This run uses the IHP SG13G2 PDK with a modified .lib file. The gates' delay, capacitance and power values were changed, so the results differ from those of the original IHP SG13G2. The other PDK files (.lef, .gds, wire RC) are unchanged.

**config.mk**
```make
export PLATFORM = ihp-sg13g2
export DESIGN_NAME = mac_stop_accumulator
export DESIGN_NICKNAME = d
export VERILOG_FILES = /design/src/rtl/mac_stop_accumulator.sv
export SDC_FILE = /design/constraint.sdc
export NUM_CORES = 1
export LEC_CHECK = 0
export ABC_AREA = 1
export CAP_MARGIN = 20
export CORE_MARGIN = 25
export CORE_UTILIZATION = 40
export DETAILED_ROUTE_END_ITERATION = 16
export DONT_BUFFER_PORTS = 1
export LIB_FILES = /design/modified/sg13g2_stdcell_typ_1p20V_25C.lib
export PLACE_DENSITY = 0.6
export REMOVE_ABC_BUFFERS = 1
export SLEW_MARGIN = 20
export SYNTH_ARGS = -nofsm -noshare
export SYNTH_HDL_FRONTEND = slang
export SYNTH_SLANG_ARGS = --single-unit
export TNS_END_PERCENT = 1
```
**constraint.sdc**
```tcl
create_clock -name clk -period 8.3 [get_ports clk]
set_input_delay 0.415 -clock clk [delete_from_list [all_inputs] [get_ports clk]]
set_output_delay 0.415 -clock clk [all_outputs]
set_load 0.01 [all_outputs]
```
**src/rtl/mac_stop_accumulator.sv**
```systemverilog
`default_nettype none
// ============================================================================
//  Module   : mac_stop_accumulator
//  Purpose  : Accumulate stage of a matrix-multiply engine, C = A * B.
//             Sums K consecutive pre-computed products A[i][k]*B[k][j] into
//             one C element and presents it, with its C address and a write
//             strobe, on the cycle of the last k term. Raises a sticky done
//             flag once C[M-1][N-1] has been written.
//  Ports    : clk, resetn (async, active low)
//             product_reg                    - unsigned product of this term
//             matrix_a_col_addr_counter_reg  - k index (decoded for "last")
//             matrix_b_row_addr_counter_reg  - k index of B (not decoded)
//             matrix_a_row_addr_counter_reg  - i index of this term
//             matrix_b_col_addr_counter_reg  - j index of this term
//             mult_done_reg                  - product/indices valid
//             data_out_c, matrix_c_we, row_addr_c, col_addr_c - C write port
//             mac_done                       - all M*N elements written
//  Config   : MAC_STOP_ACCUM_OUTREG_EN - when defined, the C write port is
//             registered (one cycle after the last term); otherwise it is
//             combinational with zero latency.
//  Revision : 1.0 - initial release
// ============================================================================
module mac_stop_accumulator #(
    parameter int M                        = 4,
    parameter int K                        = 4,
    parameter int N                        = 4,
    parameter int DATA_WIDTH_INIT_MATRIX   = 32,
    parameter int DATA_WIDTH_RESULT_MATRIX = 2*DATA_WIDTH_INIT_MATRIX + $clog2(K)
) (
    input  logic                                   clk,
    input  logic                                   resetn,
    input  logic [2*DATA_WIDTH_INIT_MATRIX-1:0]    product_reg,
    input  logic [((K > 1) ? $clog2(K) : 1)-1:0]   matrix_a_col_addr_counter_reg,
    input  logic [((K > 1) ? $clog2(K) : 1)-1:0]   matrix_b_row_addr_counter_reg,
    input  logic [((M > 1) ? $clog2(M) : 1)-1:0]   matrix_a_row_addr_counter_reg,
    input  logic [((N > 1) ? $clog2(N) : 1)-1:0]   matrix_b_col_addr_counter_reg,
    input  logic                                   mult_done_reg,
    output logic [DATA_WIDTH_RESULT_MATRIX-1:0]    data_out_c,
    output logic                                   matrix_c_we,
    output logic                                   mac_done,
    output logic [((M > 1) ? $clog2(M) : 1)-1:0]   row_addr_c,
    output logic [((N > 1) ? $clog2(N) : 1)-1:0]   col_addr_c
);

    localparam int c_KW = (K > 1) ? $clog2(K) : 1;
    localparam int c_MW = (M > 1) ? $clog2(M) : 1;
    localparam int c_NW = (N > 1) ? $clog2(N) : 1;
    localparam int c_DR = DATA_WIDTH_RESULT_MATRIX;

    localparam logic [c_KW-1:0] c_K_LAST = c_KW'(K - 1);
    localparam logic [c_MW-1:0] c_M_LAST = c_MW'(M - 1);
    localparam logic [c_NW-1:0] c_N_LAST = c_NW'(N - 1);

    logic [c_DR-1:0] r_acc;
    logic            r_mac_done;
    logic [c_DR-1:0] w_sum;
    logic            w_last;
    logic            w_final;

    // The B row index always mirrors the A column index, so only the A side
    // is decoded; the B index is intentionally left unused.
    logic w_unused_b_row;
    assign w_unused_b_row = ^matrix_b_row_addr_counter_reg;

    always_comb begin
        w_sum   = r_acc + c_DR'(product_reg);
        w_last  = mult_done_reg && (matrix_a_col_addr_counter_reg == c_K_LAST);
        w_final = w_last
                  && (matrix_a_row_addr_counter_reg == c_M_LAST)
                  && (matrix_b_col_addr_counter_reg == c_N_LAST);
    end

    // Accumulator clears on the same edge that commits a finished element,
    // so consecutive dot products need no idle cycle between them.
    always_ff @(posedge clk or negedge resetn) begin
        if (!resetn) begin
            r_acc <= '0;
        end else if (w_last) begin
            r_acc <= '0;
        end else if (mult_done_reg) begin
            r_acc <= w_sum;
        end
    end

    // Done is sticky; further terms keep accumulating and writing normally.
    always_ff @(posedge clk or negedge resetn) begin
        if (!resetn) begin
            r_mac_done <= 1'b0;
        end else if (w_final) begin
            r_mac_done <= 1'b1;
        end
    end

    assign mac_done = r_mac_done;

`ifdef MAC_STOP_ACCUM_OUTREG_EN
    logic [c_DR-1:0] r_data_out_c;
    logic            r_matrix_c_we;
    logic [c_MW-1:0] r_row_addr_c;
    logic [c_NW-1:0] r_col_addr_c;

    // Registered write port: lands on the same edge that raises mac_done
    // for the final element.
    always_ff @(posedge clk or negedge resetn) begin
        if (!resetn) begin
            r_data_out_c  <= '0;
            r_matrix_c_we <= 1'b0;
            r_row_addr_c  <= '0;
            r_col_addr_c  <= '0;
        end else begin
            r_data_out_c  <= w_last ? w_sum : '0;
            r_matrix_c_we <= w_last;
            r_row_addr_c  <= matrix_a_row_addr_counter_reg;
            r_col_addr_c  <= matrix_b_col_addr_counter_reg;
        end
    end

    assign data_out_c  = r_data_out_c;
    assign matrix_c_we = r_matrix_c_we;
    assign row_addr_c  = r_row_addr_c;
    assign col_addr_c  = r_col_addr_c;
`else
    assign data_out_c  = w_last ? w_sum : '0;
    assign matrix_c_we = w_last;
    assign row_addr_c  = matrix_a_row_addr_counter_reg;
    assign col_addr_c  = matrix_b_col_addr_counter_reg;
`endif

endmodule
`default_nettype wire

```
**ihp-sg13g2_excerpts/config.mk**
```make
# From ihp-sg13g2/config.mk (excerpt)
# A value set with ?= is a default, which the design's own settings replace.
export DONT_USE_CELLS += \
sg13g2_lgcp_1 \
sg13g2_sighold \
sg13g2_slgcp_1 \
sg13g2_dfrbp_2
export IO_PLACER_V ?= Metal2
export IO_PLACER_H ?= Metal3
export CORE_MARGIN ?= 17.5
export PLACE_DENSITY ?= 0.65
export MIN_ROUTING_LAYER    ?= Metal2
export MAX_ROUTING_LAYER    ?= Metal5
```
**ihp-sg13g2_excerpts/tech.lef**
```lef
# From ihp-sg13g2/lef/sg13g2_tech.lef (excerpt)
LAYER Metal2
  TYPE ROUTING ;
  DIRECTION VERTICAL ;
  PITCH 0.48 ;
  WIDTH 0.20 ;
END Metal2
LAYER Metal3
  TYPE ROUTING ;
  DIRECTION HORIZONTAL ;
  PITCH 0.42 ;
  WIDTH 0.20 ;
END Metal3
LAYER Metal4
  TYPE ROUTING ;
  DIRECTION VERTICAL ;
  PITCH 0.48 ;
  WIDTH 0.20 ;
END Metal4
LAYER Metal5
  TYPE ROUTING ;
  DIRECTION HORIZONTAL ;
  PITCH 0.42 ;
  WIDTH 0.20 ;
END Metal5
# From ihp-sg13g2/lef/sg13g2_stdcell.lef (excerpt)
SITE CoreSite
  CLASS CORE ;
  SIZE 0.48 BY 3.78 ;
END CoreSite
```
**ihp-sg13g2_excerpts/setRC.tcl**
```tcl
# From ihp-sg13g2/setRC.tcl (excerpt)
# kohm/um and pF/um, for estimates until the routed wires are extracted.
set_layer_rc -layer Metal2 -resistance 2.53519E-03 -capacitance 1.69121E-04
set_layer_rc -layer Metal3 -resistance 1.54329E-03 -capacitance 1.82832E-04
set_layer_rc -layer Metal4 -resistance 6.31424E-04 -capacitance 1.66454E-04
set_layer_rc -layer Metal5 -resistance 6.84051E-04 -capacitance 8.57431E-05
set_wire_rc -signal -resistance 2.07259E-03 -capacitance 1.73072E-04
set_wire_rc -clock -resistance 2.48603E-03 -capacitance 1.44812E-04
```
**ihp-sg13g2_excerpts/modified/cells.lib**
```liberty
/* modified .lib (not the original values) */
/* Excerpt of the modified library that the flow read. Cells: for some kinds of gate, the type with
   the most instances after synthesis of the first run. It also covers part of the worst setup path
   after synthesis of the first run. Delay tables are given for some arcs of that path, cut to the
   rows and columns near its slews and loads. Of an arc's conditions, only those that set its delay
   on the path are kept. Further tables are examples, with their first few index points only. Other
   cells, attributes and tables are omitted. */
/* /design/modified/sg13g2_stdcell_typ_1p20V_25C.lib (modified) */
library (sg13g2_stdcell_typ_1p20V_25C) {
  delay_model : table_lookup;
  capacitive_load_unit (1,pf);
  leakage_power_unit : "1pW";
  time_unit : "1ns";
  voltage_unit : "1V";
  input_threshold_pct_fall : 50;
  input_threshold_pct_rise : 50;
  nom_voltage : 1.2;
  output_threshold_pct_fall : 50;
  output_threshold_pct_rise : 50;
  slew_lower_threshold_pct_fall : 20;
  slew_lower_threshold_pct_rise : 20;
  slew_upper_threshold_pct_fall : 80;
  slew_upper_threshold_pct_rise : 80;
  power_lut_template (POWER_7x7ds1) {
    variable_1 : input_transition_time;
    variable_2 : total_output_net_capacitance;
  }
  lu_table_template (TIMING_DELAY_7x7ds1) {
    variable_1 : input_net_transition;
    variable_2 : total_output_net_capacitance;
  }
  power_lut_template (passive_POWER_7x1ds1) {
    variable_1 : input_transition_time;
  }
  cell (sg13g2_a21o_1) {
    area : 12.7008;
    cell_leakage_power : 321.341;
    pin (X) {
      direction : "output";
      function : "((A1*A2)+B1)";
      max_capacitance : 0.3;
      timing () {
        related_pin : "A1";
        timing_sense : positive_unate;
        timing_type : combinational;
        cell_rise (TIMING_DELAY_7x7ds1) {
          index_1 ("0.0186, 0.0966");
          index_2 ("0.001, 0.0234");
          values ( \
            "0.126807, 0.237792", \
            "0.18313, 0.294311" \
          );
        }
      }
    }
    pin (A1) {
      direction : "input";
      capacitance : 0.00331545;
    }
    pin (A2) {
      direction : "input";
      capacitance : 0.00342495;
    }
    pin (B1) {
      direction : "input";
      capacitance : 0.00321059;
    }
  }
  cell (sg13g2_and2_1) {
    area : 9.072;
    cell_leakage_power : 184.397;
    pin (X) {
      direction : "output";
      function : "(A*B)";
      max_capacitance : 0.3;
      timing () {
        related_pin : "A";
        timing_sense : positive_unate;
        timing_type : combinational;
        cell_rise (TIMING_DELAY_7x7ds1) {
          index_1 ("0.0186, 0.0966, 0.174");
          index_2 ("0.001, 0.0234");
          values ( \
            "0.103424, 0.210728", \
            "0.15364, 0.262462", \
            "0.186593, 0.296704" \
          );
        }
      }
    }
    pin (A) {
      direction : "input";
      capacitance : 0.0032799;
    }
    pin (B) {
      direction : "input";
      capacitance : 0.00327159;
    }
  }
  cell (sg13g2_buf_1) {
    area : 7.2576;
    cell_leakage_power : 271.38;
    pin (X) {
      direction : "output";
      function : "A";
      max_capacitance : 0.3;
      timing () {
        related_pin : "A";
        timing_sense : positive_unate;
        timing_type : combinational;
        cell_rise (TIMING_DELAY_7x7ds1) {
          index_1 ("0.0186, 0.0966");
          index_2 ("0.001, 0.0234");
          values ( \
            "0.055168, 0.128", \
            "0.0921015, 0.165643" \
          );
        }
      }
    }
    pin (A) {
      direction : "input";
      capacitance : 0.00294241;
    }
  }
  cell (sg13g2_dfrbpq_1) {
    area : 48.9888;
    cell_leakage_power : 980.191;
    pin (Q) {
      direction : "output";
      function : "IQ";
      max_capacitance : 0.3;
      timing () {
        related_pin : "CLK";
        timing_sense : non_unate;
        timing_type : rising_edge;
        cell_rise (TIMING_DELAY_7x7ds1) {
          index_1 ("0.0186, 0.0966, 0.174");
          index_2 ("0.001, 0.0234, 0.039");
          values ( \
            "0.184448, 0.261436, 0.312549", \
            "0.228782, 0.306448, 0.357698", \
            "0.259071, 0.336595, 0.387832" \
          );
        }
      }
    }
    pin (CLK) {
      direction : "input";
      capacitance : 0.00321283;
      internal_power () {
        rise_power (passive_POWER_7x1ds1) {
          index_1 ("0.0186, 0.0966");
          values ( \
            "0.00983165, 0.00948784" \
          );
        }
      }
    }
    pin (D) {
      direction : "input";
      capacitance : 0.00164676;
    }
    pin (RESET_B) {
      direction : "input";
      capacitance : 0.00590053;
    }
    ff (IQ,IQN) {
      clear : "RESET_B'";
      clocked_on : "CLK";
      next_state : "D";
    }
  }
  cell (sg13g2_inv_1) {
    area : 5.4432;
    cell_leakage_power : 125.376;
    pin (Y) {
      direction : "output";
      function : "!(A)";
      max_capacitance : 0.3;
      timing () {
        related_pin : "A";
        timing_sense : negative_unate;
        timing_type : combinational;
        cell_fall (TIMING_DELAY_7x7ds1) {
          index_1 ("0.0186, 0.0966, 0.174");
          index_2 ("0.001, 0.0234, 0.039");
          values ( \
            "0.0288315, 0.104615, 0.154582", \
            "0.0575421, 0.170882, 0.225449", \
            "0.0730899, 0.220248, 0.284449" \
          );
        }
      }
      internal_power () {
        related_pin : "A";
        rise_power (POWER_7x7ds1) {
          index_1 ("0.0186, 0.0966");
          index_2 ("0.001, 0.0234");
          values ( \
            "0.000956573, 0.00123009", \
            "0.00095629, 0.00107784" \
          );
        }
      }
    }
    pin (A) {
      direction : "input";
      capacitance : 0.0026954;
    }
  }
  cell (sg13g2_inv_2) {
    area : 7.2576;
    pin (Y) {
      direction : "output";
      function : "!(A)";
      max_capacitance : 0.6;
      timing () {
        related_pin : "A";
        timing_sense : negative_unate;
        timing_type : combinational;
        cell_rise (TIMING_DELAY_7x7ds1) {
          index_1 ("0.0186, 0.0966, 0.174");
          index_2 ("0.001, 0.0468");
          values ( \
            "0.0259286, 0.122238", \
            "0.0488121, 0.183738", \
            "0.0599234, 0.232152" \
          );
        }
      }
    }
    pin (A) {
      direction : "input";
      capacitance : 0.00533439;
    }
  }
  cell (sg13g2_nand2_1) {
    area : 7.2576;
    cell_leakage_power : 146.242;
    pin (Y) {
      direction : "output";
      function : "!(A*B)";
      max_capacitance : 0.3;
      timing () {
        related_pin : "A";
        timing_sense : negative_unate;
        timing_type : combinational;
        cell_fall (TIMING_DELAY_7x7ds1) {
          index_1 ("0.0186, 0.0966, 0.174, 0.3294");
          index_2 ("0.001, 0.0234");
          values ( \
            "0.0400986, 0.165109", \
            "0.0703985, 0.220247", \
            "0.0874777, 0.267593", \
            "0.110834, 0.342016" \
          );
        }
      }
      internal_power () {
        related_pin : "B";
        rise_power (POWER_7x7ds1) {
          index_1 ("0.0186, 0.0966");
          index_2 ("0.001, 0.0234, 0.039");
          values ( \
            "0.00107416, 0.00115541, 0.00114182", \
            "0.000990158, 0.00108045, 0.00108331" \
          );
        }
      }
    }
    pin (A) {
      direction : "input";
      capacitance : 0.00349198;
    }
    pin (B) {
      direction : "input";
      capacitance : 0.00360353;
    }
  }
  cell (sg13g2_nand2_2) {
    area : 10.8864;
    pin (Y) {
      direction : "output";
      function : "!(A*B)";
      max_capacitance : 0.6;
      timing () {
        related_pin : "A";
        timing_sense : negative_unate;
        timing_type : combinational;
        cell_fall (TIMING_DELAY_7x7ds1) {
          index_1 ("0.0186, 0.0966, 0.174");
          index_2 ("0.001, 0.0468");
          values ( \
            "0.0369195, 0.170888", \
            "0.0647234, 0.225947", \
            "0.080411, 0.273771" \
          );
        }
      }
    }
    pin (A) {
      direction : "input";
      capacitance : 0.00676586;
    }
    pin (B) {
      direction : "input";
      capacitance : 0.00691289;
    }
  }
  cell (sg13g2_nand2b_1) {
    area : 9.072;
    pin (Y) {
      direction : "output";
      function : "!(!A_N*B)";
      max_capacitance : 0.3;
      timing () {
        related_pin : "A_N";
        timing_sense : positive_unate;
        timing_type : combinational;
        cell_rise (TIMING_DELAY_7x7ds1) {
          index_1 ("0.0966, 0.174, 0.3294");
          index_2 ("0.001, 0.0234, 0.039");
          values ( \
            "0.113637, 0.201475, 0.259607", \
            "0.141612, 0.230254, 0.288293", \
            "0.18103, 0.272651, 0.330574" \
          );
        }
      }
    }
    pin (A_N) {
      direction : "input";
      capacitance : 0.00271304;
    }
    pin (B) {
      direction : "input";
      capacitance : 0.0036607;
    }
  }
  cell (sg13g2_nor2_1) {
    area : 7.2576;
    cell_leakage_power : 160.042;
    pin (Y) {
      direction : "output";
      function : "!(A+B)";
      max_capacitance : 0.3;
      timing () {
        related_pin : "A";
        timing_sense : negative_unate;
        timing_type : combinational;
        cell_rise (TIMING_DELAY_7x7ds1) {
          index_1 ("0.0186, 0.0966");
          index_2 ("0.001, 0.0234");
          values ( \
            "0.0629219, 0.259375", \
            "0.0984159, 0.30606" \
          );
        }
      }
    }
    pin (A) {
      direction : "input";
      capacitance : 0.00422655;
    }
    pin (B) {
      direction : "input";
      capacitance : 0.00405749;
    }
  }
  cell (sg13g2_o21ai_1) {
    area : 9.072;
    cell_leakage_power : 240.616;
    pin (Y) {
      direction : "output";
      function : "!((A1+A2)*B1)";
      max_capacitance : 0.3;
      timing () {
        related_pin : "A2";
        timing_sense : negative_unate;
        timing_type : combinational;
        cell_rise (TIMING_DELAY_7x7ds1) {
          index_1 ("0.0186, 0.0966");
          index_2 ("0.001, 0.0234");
          values ( \
            "0.0771986, 0.2856", \
            "0.116025, 0.332629" \
          );
        }
      }
    }
    pin (A1) {
      direction : "input";
      capacitance : 0.00404586;
    }
    pin (A2) {
      direction : "input";
      capacitance : 0.00400872;
    }
    pin (B1) {
      direction : "input";
      capacitance : 0.00385156;
    }
  }
  cell (sg13g2_or2_1) {
    area : 9.072;
    cell_leakage_power : 250.471;
    pin (X) {
      direction : "output";
      function : "(A+B)";
      max_capacitance : 0.3;
      timing () {
        related_pin : "A";
        timing_sense : positive_unate;
        timing_type : combinational;
        cell_rise (TIMING_DELAY_7x7ds1) {
          index_1 ("0.0186, 0.0966");
          index_2 ("0.001, 0.0234");
          values ( \
            "0.0755314, 0.163937", \
            "0.125331, 0.214438" \
          );
        }
      }
    }
    pin (A) {
      direction : "input";
      capacitance : 0.00278969;
    }
    pin (B) {
      direction : "input";
      capacitance : 0.00259575;
    }
  }
  cell (sg13g2_xnor2_1) {
    area : 14.5152;
    cell_leakage_power : 297.994;
    pin (Y) {
      direction : "output";
      function : "!(A^B)";
      max_capacitance : 0.3;
      timing () {
        related_pin : "B";
        timing_sense : positive_unate;
        timing_type : combinational;
        when : "A";
        cell_rise (TIMING_DELAY_7x7ds1) {
          index_1 ("0.0186, 0.0966");
          index_2 ("0.001, 0.0234");
          values ( \
            "0.111638, 0.221229", \
            "0.164543, 0.276606" \
          );
        }
      }
    }
    pin (A) {
      direction : "input";
      capacitance : 0.00702724;
    }
    pin (B) {
      direction : "input";
      capacitance : 0.00636039;
    }
  }
}
```
# results with the modified .lib
# Cells and area after synthesis of the first run, for the excerpt's cell types

Instances and area:

| cell             | count | total area (um2) |
|---|---|---|
| inv_1            | 232   | 1262.8 |
| nand2_1          | 222   | 1611.2 |
| nor2_1           | 156   | 1132.2 |
| o21ai_1          | 103   | 934.4 |
| dfrbpq_1         | 67    | 3282.2 |
| nand2_2          | 67    | 729.4 |
| nand2b_1         | 53    | 480.8 |
| xnor2_1          | 49    | 711.2 |
| a21o_1           | 36    | 457.2 |
| buf_1            | 18    | 130.6 |
| inv_2            | 8     | 58.1 |
| and2_1           | 5     | 45.4 |
| or2_1            | 4     | 36.3 |
| other types (13) | 109   | 1208.4 |
| total            | 1129  | 12080.3 |

# Slew, load and delay along the worst setup path after synthesis of the first run

OpenSTA, ideal clock, no wires.

Path type: in2out
Arrival at the input port: 0.4150 ns

Arcs:

| cell           | arc      | edges        | slew at the input (ns) | load (pF) | arc delay (ns) | arrival at the output (ns) |
|---|---|---|---|---|---|---|
| inv_2          | A -> Y   | fall -> rise | 0.0000                 | 0.0069    | 0.0316         | 0.4466 |
| nand2_2        | A -> Y   | rise -> fall | 0.0262                 | 0.0066    | 0.0565         | 0.5032 |
| nand2_2        | A -> Y   | fall -> rise | 0.0592                 | 0.0136    | 0.0688         | 0.5719 |
| nand3_1        | A -> Y   | rise -> fall | 0.0610                 | 0.0066    | 0.1247         | 0.6966 |
| nand2_2        | A -> Y   | fall -> rise | 0.1128                 | 0.0170    | 0.0988         | 0.7954 |
| nand2_2        | A -> Y   | rise -> fall | 0.0808                 | 0.0101    | 0.0900         | 0.8855 |
| nand2_2        | A -> Y   | fall -> rise | 0.0699                 | 0.0099    | 0.0647         | 0.9502 |
| nand2_1        | A -> Y   | rise -> fall | 0.0705                 | 0.0066    | 0.0960         | 1.0462 |
| nand2_2        | A -> Y   | fall -> rise | 0.0775                 | 0.0133    | 0.0759         | 1.1220 |
| nand2_2        | A -> Y   | rise -> fall | 0.0650                 | 0.0066    | 0.0720         | 1.1940 |
| nand2_2        | A -> Y   | fall -> rise | 0.0612                 | 0.0099    | 0.0612         | 1.2552 |
| nand3_1        | A -> Y   | rise -> fall | 0.0644                 | 0.0066    | 0.1263         | 1.3815 |
| (+14 left out) | n/a      | n/a          | n/a                    | n/a       | n/a            | n/a |
| nand2b_2       | B -> Y   | fall -> rise | 0.0783                 | 0.0133    | 0.0759         | 2.6708 |
| nand2_2        | A -> Y   | rise -> fall | 0.0631                 | 0.0067    | 0.0714         | 2.7421 |
| nand2b_2       | B -> Y   | fall -> rise | 0.0617                 | 0.0099    | 0.0611         | 2.8033 |
| nand2_1        | A -> Y   | rise -> fall | 0.0538                 | 0.0067    | 0.0883         | 2.8916 |
| nand2b_2       | B -> Y   | fall -> rise | 0.0784                 | 0.0133    | 0.0760         | 2.9676 |
| nand2_2        | A -> Y   | rise -> fall | 0.0632                 | 0.0072    | 0.0731         | 3.0407 |
| o21ai_1        | A2 -> Y  | fall -> rise | 0.0610                 | 0.0099    | 0.1832         | 3.2239 |
| nand2_1        | A -> Y   | rise -> fall | 0.1806                 | 0.0067    | 0.1347         | 3.3586 |
| nand2b_2       | B -> Y   | fall -> rise | 0.1027                 | 0.0201    | 0.1038         | 3.4624 |
| xnor2_1        | B -> Y   | rise -> rise | 0.0857                 | 0.0070    | 0.1870         | 3.6494 |
| nand2b_1       | A_N -> Y | rise -> rise | 0.1623                 | 0.0027    | 0.1443         | 3.7937 |
| inv_1          | A -> Y   | rise -> fall | 0.0392                 | 0.0100    | 0.0708         | 3.8645 |

Arrival time: 3.8645 ns
Data required time: 7.8850 ns
Slack: 4.0205 ns

# results with the modified .lib
==> run metrics, run 1 <==
Metal4 WL between 400 and 500 µm; CP peak stage delay approximately 290 ps; GR Overflow Total 0; worst skew pair latency roughly 380 ps; Crit. End Element output pin; worst vdd ir about 2600 µV; DR pass1 iterations 4; worst min path class primary input to register; worst endpoint required time 7890 ps; initial core utilization 41.0%; hpwl dp about 22,000 µm; Max Cap Viol 0; vias per cell 5.41; chip width 224 µm; Reg power frac 34.6%; H-tree lvl count 4; worst setup path class register to output pin; final hold violations 0; WL Metal2 around 14,000 µm; number of buffers created by CTS 17; hold buffer count at CTS 0; Worst-Margin Slew between 400 and 500 ps; final setup fails 0; Inserted Diodes 0; failing checks fanout limit; drt drc 0; P&R area growth vs syn 6.58%; antenna violations before repair 0; top-area cell type share of the netlist area a little over a quarter; f_max about 0.19 GHz; routability cong. between 0.4 and 0.5; PD cells around 150 nW/µm²; io pins 147; mapped cell area about 12,000 µm²; nets@finish 1,225; vias ~6,300; overall global routing resource usage under 10%; crit path buf inv count 2; max_slew headroom around 80%; placeable core area 29,500 µm²; Seq cells post-synth 67; P_sw 868 µW; status finished, violations left; Tmin final between 5000 and 6000 ps; Synth area leader dfrbpq_1; Distinct cells, synth 26; Final period util a little over three fifths; Syn Inst Count between 1,000 and 1,500; CP startpoint kind register; placed cell count roughly 1,100; final WL approximately 27,000 µm; Area contributors post-synth dfrbpq_1, nand2_1, inv_1; Place WS approximately 3300 ps; total design power between 1.5 and 2 mW; vias in the first global route between 6,000 and 7,000; Arr. time, crit path just under 5000 ps; Worst Skew between 6 and 7 ps; max-fanout violation count 1; delay-heaviest family, CP simple AND/OR/NAND/NOR gates; Pint 1.02 mW; Clock Pin Slew Worst Setup and Hold Paths 40 ps; Tapcell Cnt 0; most common cell after layout, fill and taps aside inv_1; cell repeated most along the worst path nand2_2; Port Buffers 0; switching share of power a little under half; pin count of the biggest net entering global routing 68; # resized after CTS 0; Core Util, Final a little over two fifths; most frequent cells in the layout inv_1, nand2_1, nor2_1; Setup WS post-layout roughly 3100 ps; fraction of layout cells with a size suffix above 1 between 10% and 20%; Max Root-Sink Buffers 2; Comb pwr share 47.6%; DR WL/cell 23.2 µm; Die Y between 200 and 250 µm; clock sink count 67; Leak ~1400 nW; Finished Layout Cells 1,161; Yosys warning count 1; Final Max Slew Viols 0; initial detailed-routing violation count between 200 and 300; critical-path maximum fanout 4; Post-DRT Antenna Nets 0; Critical-path top delay cell dfrbpq_1; Clk pwr share approximately 18%; syn_area_per_cell 10.7 µm²; RSZ-0062 raised after global routing false; Setup Fix Bufs, Post-CTS 0; register area share after synthesis 27.2%; die area between 50,000 and 60,000 µm²; first-pass GRT wire length 42,000 µm; DR WL Metal3 approximately 13,000 µm; CTS tree built; Setup TNS 0 ps; clock root buffer buf_8; FP Rows 45
-- power groups by stage --
stage / Combinational (mW) / Clock (mW) / Sequential (mW)
2_1_floorplan: 0.729 / 0 / 0.640
3_3_place_gp: 0.888 / 0 / 0.654
3_5_place_dp: 0.897 / 0 / 0.655
4_1_cts: 0.903 / 0.344 / 0.652
5_1_grt: 1.02 / 0.360 / 0.665
6_report: 0.897 / 0.336 / 0.652
-- registers in the layout (all words and copies together), names as in the netlist --
name	count
mac_done	1
r_acc	66
-- cell type report --
class	instances	area, µm²
Clock buffer	30	867
Fill cell	1969	16600
Inverter	243	1360
Multi-Input combinational cell	794	7170
Sequential cell	67	3280
Timing Repair Buffer	27	196
-- Yosys cell counts, drive strengths merged --
cell / instances
nand2: 289
inv: 243
nor2: 158
o21ai: 103
dfrbpq: 67
nand2b: 66
xnor2: 49
a21o: 36
nand3: 35
buf: 25
a21oi: 23
nor2b: 9
xor2: 9
and2: 5
or2: 5
nand4: 4
nor3: 3
-- layer usage --
layer   vias up  GRT usage [%]  part of all wire [%]
Metal2     2757           17.0                    51
Metal4        0        0.00859                   1.5
Metal1     3462              -                     -
Metal5        -              0                     0
Metal3       62           12.4                    47
-- metrics by stage --
stage	cell area (µm²)	hold slack (ps)
after floorplan	11800	361
after global placement	12000	380
after detailed placement	12000	382
after CTS	12900	115
after global routing	12900	112
final	12900	129
-- worst reg2reg max path, delay by kind of cell (launching register included) --
family,cells,stage delay (ps)
buffers and inverters,1,70
flip-flops,1,290
AND/OR/NAND/NOR,38,3530
XOR/XNOR,1,260
AO/OA/AOI/OAI,1,160
-- final timing paths --
path / slack, ps / to / cells past startpoint / start
worst min register to register: 390 / r_acc[11] / 2 / r_acc[11]
min in group asynchronous: 160 / r_acc[32] / 0 / resetn
worst max register to register: 3810 / r_acc[57] / 41 / r_acc[1]
worst min-delay path: 130 / r_acc[25] / 1 / mult_done_reg
max in group asynchronous: 8080 / r_acc[10] / 0 / resetn
worst max-delay path: 3070 / data_out_c[57] / 42 / r_acc[1]
-- cells by family (layout without fill, tap and decap cells) --
| family | Yosys count | after routing | share of synthesized area, % |
|---|---|---|---|
| DFF | 67 | 67 | 27.2 |
| xor gates and xnor gates | 58 | 58 | 6.97 |
| buffers and inverters | 268 | 300 | 13.5 |
| and+or+nand+nor | 574 | 574 | 39.1 |
| AOI/OAI and AO/OA | 162 | 162 | 13.2 |
Note: power is estimated with default switching activity, not from simulation.
==> run 2: changes to the inputs <==
clock period = 5.1 ns   (was 8.3 ns; I/O delays follow)
# results with the modified .lib
==> run 2 against run 1 <==
Compared with the run above: the run ends with hold timing, fanout limit unresolved; clock skew down 1.4 ps; register-to-register slack worse by 3400 ps; via count increased by 3.1%; combinational power grew 74%; hold slack worse by 130 ps; sequential power increased by 63%; routed wire length increased by 4.7%; final cell count up 3.9%; first-iteration DRC count fell by 21%; critical path type is now register to register; critical endpoint is now r_acc[57]; highest routed layer is now Metal5.
==> run metrics, run 2 (synthesized netlist as in run 1, its figures left out) <==
max_slew headroom 79.6% (was 80.1%); failing checks hold timing, fanout limit (was fanout limit); Largest register FFs 66 (unchanged); worst endpoint required time 5310 ps (was 7890 ps); number of buffers created by CTS 17 (unchanged); io pins 147 (unchanged); Worst-Margin Slew 511 ps (was 499 ps); DR pass1 iterations 4 (unchanged); placed cell areas 12,000 µm² (about the same); f_max around 0.21 GHz; worst min path class primary input to async pin (was primary input to register); final instance area 13,300 µm² (was 12,900 µm²); CTS tree built (unchanged); antenna violations before repair 0 (unchanged); Crit. End Element register (was output pin); P&R area growth vs syn 9.93% (was 6.58%); WHS -3.66 ps (was 129 ps); max-fanout violation count 1 (unchanged); worst vdd ir 4870 µV (was 2630 µV); Inserted Diodes 0 (unchanged); Clock Pin Slew Worst Setup and Hold Paths 40 ps (about the same); chip width 224 µm (unchanged); Arr. time, crit path 4940 ps (was 4820 ps); largest register by flop count r_acc (unchanged); cell repeated most along the worst path nand2_2 (unchanged); final setup fails 0 (unchanged); RSZ-0062 raised after global routing true (was false); first-pass GRT wire length 42,500 µm (was 42,000 µm); Worst Skew 5.36 ps (was 6.77 ps); most frequent cells in the layout inv_1, nand2_1, nor2_1 (unchanged); GR Overflow Total 0 (unchanged); worst skew pair latency 380 ps (about the same); Post-DRT Antenna Nets 0 (unchanged); placeable core area 29,500 µm² (unchanged); worst setup path class register to register (was register to output pin); Final period util ~93%; status finished, violations left (unchanged); final hold violations 3 (was 0); vias per cell 5.37 (was 5.41); vias 6,477 (was 6,281); Max Cap Viol 0 (unchanged); clock root buffer buf_8 (unchanged); Die Y 224 µm (unchanged); CP peak stage delay 250 ps (was 290 ps); H-tree lvl count 4 (unchanged); drt drc 0 (unchanged); Final Max Slew Viols 0 (unchanged); DR WL/cell 23.4 µm (was 23.2 µm); fraction of layout cells with a size suffix above 1 12.1% (was 10.7%); FP Rows 45 (unchanged); initial detailed-routing violation count 226 (was 286); most common cell after layout, fill and taps aside inv_1 (unchanged); overall global routing resource usage 7.35% (was 7.26%); hpwl dp 22,300 µm (was 22,100 µm); Port Buffers 0 (unchanged); final WL 28,300 µm (was 27,000 µm); Setup TNS 0 ps (unchanged); Max Root-Sink Buffers 2 (unchanged); clock sink count 67 (unchanged); vias in the first global route 6,493 (was 6,514); die area 50,100 µm² (unchanged); Tmin final ~4700 ps; critical-path maximum fanout 4 (unchanged); pin count of the biggest net entering global routing 68 (unchanged); routability cong. 0.498 (was 0.499); Critical-path top delay cell dfrbpq_2 (was dfrbpq_1); CP startpoint kind register (unchanged); PD cells 238 nW/µm² (was 146 nW/µm²); number of fillers in the final layout 1,971 (was 1,969); initial core utilization 41.0% (unchanged); nets@finish 1,270 (was 1,225); Tapcell Cnt 0 (unchanged); Leak 1380 nW (was 1390 nW)
[run 2: stage by stage]
step	utilization, %	cells	hold WS [ps]	setup slack (ps)	total power [mW]
after floorplan	-	1104	351	1080	2.23
after global placement	40.7	1128	376	498	2.51
after detailed placement	40.7	1128	379	440	2.53
after CTS	43.7	1161	9.17	0.802	3.10
after global routing	45.1	1206	12.5	-117	3.43
final	45.1	1206	-3.66	371	3.17
[run 2: routing by layer]
layer | vias up | GRT usage [%] | wire (µm)
Metal1 | 3559 | - | -
Metal2 | 2834 | 17.3 | 14800
Metal3 | 78 | 12.5 | 13000
Metal4 | 6 | 0.00859 | 372
Metal5 | - | 0 | 29
[run 2: worst paths after layout]
| check | start | end | slack, ps | depth (start not counted) |
|---|---|---|---|---|
| min in group clk | matrix_b_col_addr_counter_reg[0] | mac_done | 30 | 2 |
| hold reg to reg | r_acc[0] | r_acc[0] | 400 | 2 |
| hold / removal | resetn | r_acc[30] | -4 | 0 |
| setup reg to reg | r_acc[1] | r_acc[57] | 370 | 49 |
| max in group asynchronous | resetn | r_acc[65] | 5040 | 0 |
| setup / recovery | r_acc[1] | r_acc[57] | 370 | 49 |
[run 2: final cells by class]
class	instances	area, µm²	share of cell area [%]
Clock buffer	30	867	6.53
Timing Repair Buffer	72	541	4.07
Inverter	243	1380	10.4
Multi-Input combinational cell	794	7210	54.3
Sequential cell	67	3290	24.8
[run 2: worst max-delay path, delay by kind of cell, from the launching register on]
kind | cells | cell delay [ps]
DFF | 1 | 250
AOI/OAI and AO/OA | 1 | 110
buffers and inverters | 9 | 710
and+or+nand+nor | 38 | 3240
xor gates and xnor gates | 1 | 240
[run 2: what timing repair did]
action                                  in CTS  in global routing
hold buffers                                 2                  0
endpoints found under the setup margin       2                 17
pin swaps                                    0                  9
hold endpoints to repair                    17                  0
setup buffers                                1                 43
gates resized for setup                      1                 21
[run 2: where the power goes]
group,internal [mW],total (mW),switching (mW)
registers,0.936,1.06,0.124
clock network,0.299,0.549,0.249
logic,0.458,1.56,1.10
total,1.69,3.17,1.47
==> run 3: changes to the inputs <==
--- a/config.mk
+++ b/config.mk
@@ -9,9 +9,9 @@
 export CAP_MARGIN = 20
 export CORE_MARGIN = 25
-export CORE_UTILIZATION = 40
+export CORE_UTILIZATION = 50
 export DETAILED_ROUTE_END_ITERATION = 16
 export DONT_BUFFER_PORTS = 1
 export LIB_FILES = /design/modified/sg13g2_stdcell_typ_1p20V_25C.lib
-export PLACE_DENSITY = 0.6
+export PLACE_DENSITY = 0.71
 export REMOVE_ABC_BUFFERS = 1
 export SLEW_MARGIN = 20
==> constraint.sdc (replaced) <==
create_clock -name clk -period 5.1 [get_ports clk]
set_input_delay 0.51 -clock clk [delete_from_list [all_inputs] [get_ports clk]]
set_output_delay 0.51 -clock clk [all_outputs]
set_load 0.01 [all_outputs]
# results with the modified .lib
==> run 3 against run 2 <==
Compared with the run above: the flow finishes with violations (fanout limit); power grew 1.2%; sequential share of layout area fell by 0.29 points; core utilization up 12 points; register-to-register slack gained 390 ps; largest power group unchanged.
==> run metrics, run 3 (synthesized netlist as in run 1, its figures left out) <==
Setup WS post-layout 33.1 ps (was 371 ps); vias 6,589 (was 6,477); Largest register FFs 66 (unchanged); Place WS 71.0 ps (was 440 ps); Worst Hold Endpoint r_acc[25]; f_max 0.197 GHz (was 0.211 GHz); initial core utilization 51.7% (was 41.0%); Worst Skew 12.9 ps (was 5.36 ps); P&R area growth vs syn 11.2% (was 9.93%); vias per cell 5.37 (about the same); Max Cap Viol 0 (unchanged); Die Y 205 µm (was 224 µm); critical-path maximum fanout 2 (was 4); Final Max Slew Viols 0 (unchanged); placed cell areas 12,000 µm² (about the same); drt drc 0 (unchanged); H-tree lvl count 4 (unchanged); Final period util 99.4% (was 92.7%); DR pass1 iterations 4 (unchanged); Critical-path top delay cell xnor2_1 (was dfrbpq_2); final WL 26,900 µm (was 28,300 µm); chip width 205 µm (was 224 µm); nets@finish 1,290 (was 1,270); DR WL/cell 22.0 µm (was 23.4 µm); Setup TNS 0 ps (unchanged); vias in the first global route 6,580 (was 6,493); final hold violations 0 (was 3); Finished Layout Cells 1,226 (was 1,206); Inserted Diodes 0 (unchanged); Hold Path Depth 1; max-fanout violation count 1 (unchanged); max_slew headroom 87.7% (was 79.6%); worst vdd ir 6010 µV (was 4870 µV); cell repeated most along the worst path buf_1 (was nand2_2); CTS tree built (unchanged); total design power 3.20 mW (was 3.17 mW); CP peak stage delay 260 ps (was 250 ps); largest register by flop count r_acc (unchanged); Tapcell Cnt 0 (unchanged); first-pass GRT wire length 40,900 µm (was 42,500 µm); Worst-Margin Slew 309 ps (was 511 ps); routability cong. 0.537 (was 0.498); status finished, violations left (unchanged); io pins 147 (unchanged); Arr. time, crit path 4560 ps (was 4940 ps); clock sink count 67 (unchanged); CP startpoint kind register (unchanged); antenna violations before repair 0 (unchanged); hpwl dp 20,900 µm (was 22,300 µm); Max Root-Sink Buffers 2 (unchanged); worst min path class primary input to register (was primary input to async pin); placed cell count 1,131 (was 1,128); Post-DRT Antenna Nets 0 (unchanged); PD cells 238 nW/µm² (about the same); Port Buffers 0 (unchanged); fraction of layout cells with a size suffix above 1 12.9% (was 12.1%); initial detailed-routing violation count 334 (was 226); most common cell after layout, fill and taps aside inv_1 (unchanged); failing checks fanout limit (was hold timing, fanout limit); Crit. End Element output pin (was register); Tmin final 5070 ps (was 4730 ps); Clock Pin Slew Worst Setup and Hold Paths 40 ps (about the same); FP Rows 40 (was 45); most frequent cells in the layout inv_1, nand2_1, nor2_1 (unchanged); WHS 226 ps (was -3.66 ps); worst skew pair latency 380 ps (about the same); worst endpoint required time 4590 ps (was 5310 ps); overall global routing resource usage 8.32% (was 7.35%); RSZ-0062 raised after global routing true (unchanged); Leak 939 nW (was 1380 nW); die area 42,200 µm² (was 50,100 µm²); launch point of the worst reg-to-reg path r_acc[4] (was r_acc[1]); final setup fails 0 (unchanged); Min-Delay Startpoint mult_done_reg; placeable core area 23,400 µm² (was 29,500 µm²); Core Util, Final 57.5% (was 45.1%); FF-to-FF path depth 42 (was 49); R2R setup slack 760 ps (was 370 ps); number of buffers created by CTS 17 (unchanged); GR Overflow Total 0 (unchanged); pin count of the biggest net entering global routing 68 (unchanged); clock root buffer buf_8 (unchanged); RR Endpoint r_acc[10] (was r_acc[57]); worst setup path class register to output pin (was register to register); final instance area 13,400 µm² (was 13,300 µm²)
[run 3: routing by layer]
layer	vias up	wire length (µm)	track usage (%)
Metal1	3600	-	-
Metal2	2875	14300	19.9
Metal3	114	12100	13.9
Metal4	0	620	0
Metal5	-	0	0
[run 3: worst max-delay path by stage]
stage | from | end | slack (ps) | depth (start not counted)
4_1_cts | r_acc[1] | data_out_c[61] | 10 | 44
5_1_grt | r_acc[0] | data_out_c[10] | -410 | 42
3_3_place_gp | product_reg[1] | data_out_c[57] | 120 | 42
2_1_floorplan | product_reg[1] | data_out_c[55] | 580 | 38
3_5_place_dp | product_reg[1] | data_out_c[61] | 70 | 44
6_report | r_acc[4] | data_out_c[10] | 30 | 42
[run 3: timing repair]
action                                  in CTS  in global routing
resized for setup                            8                 25
endpoints found under the setup margin       7                 20
pin swaps                                    5                 11
gates cloned                                 0                  0
setup buffers                               10                 56
endpoints found under the hold margin        0                  0
hold buffers                                 0                  0
[run 3: worst max-delay path: cells and delay by family, from the launching register on]
family,cells,cell delay (ps)
xor+xnor,1,260
flops,1,220
buf+inv,31,2410
simple gates,10,1270
[run 3: power by group]
group          internal, mW  switching (mW)
clock                 0.299           0.247
sequential            0.936           0.129
combinational         0.474            1.12
total                  1.71            1.49
[run 3: cell type report]
cell class                      count  area [µm²]
Clock buffer                       30         867
Fill cell                        1411        9930
Inverter                          243        1390
Multi-Input combinational cell    794        7220
Sequential cell                    67        3290
Timing Repair Buffer               92         671
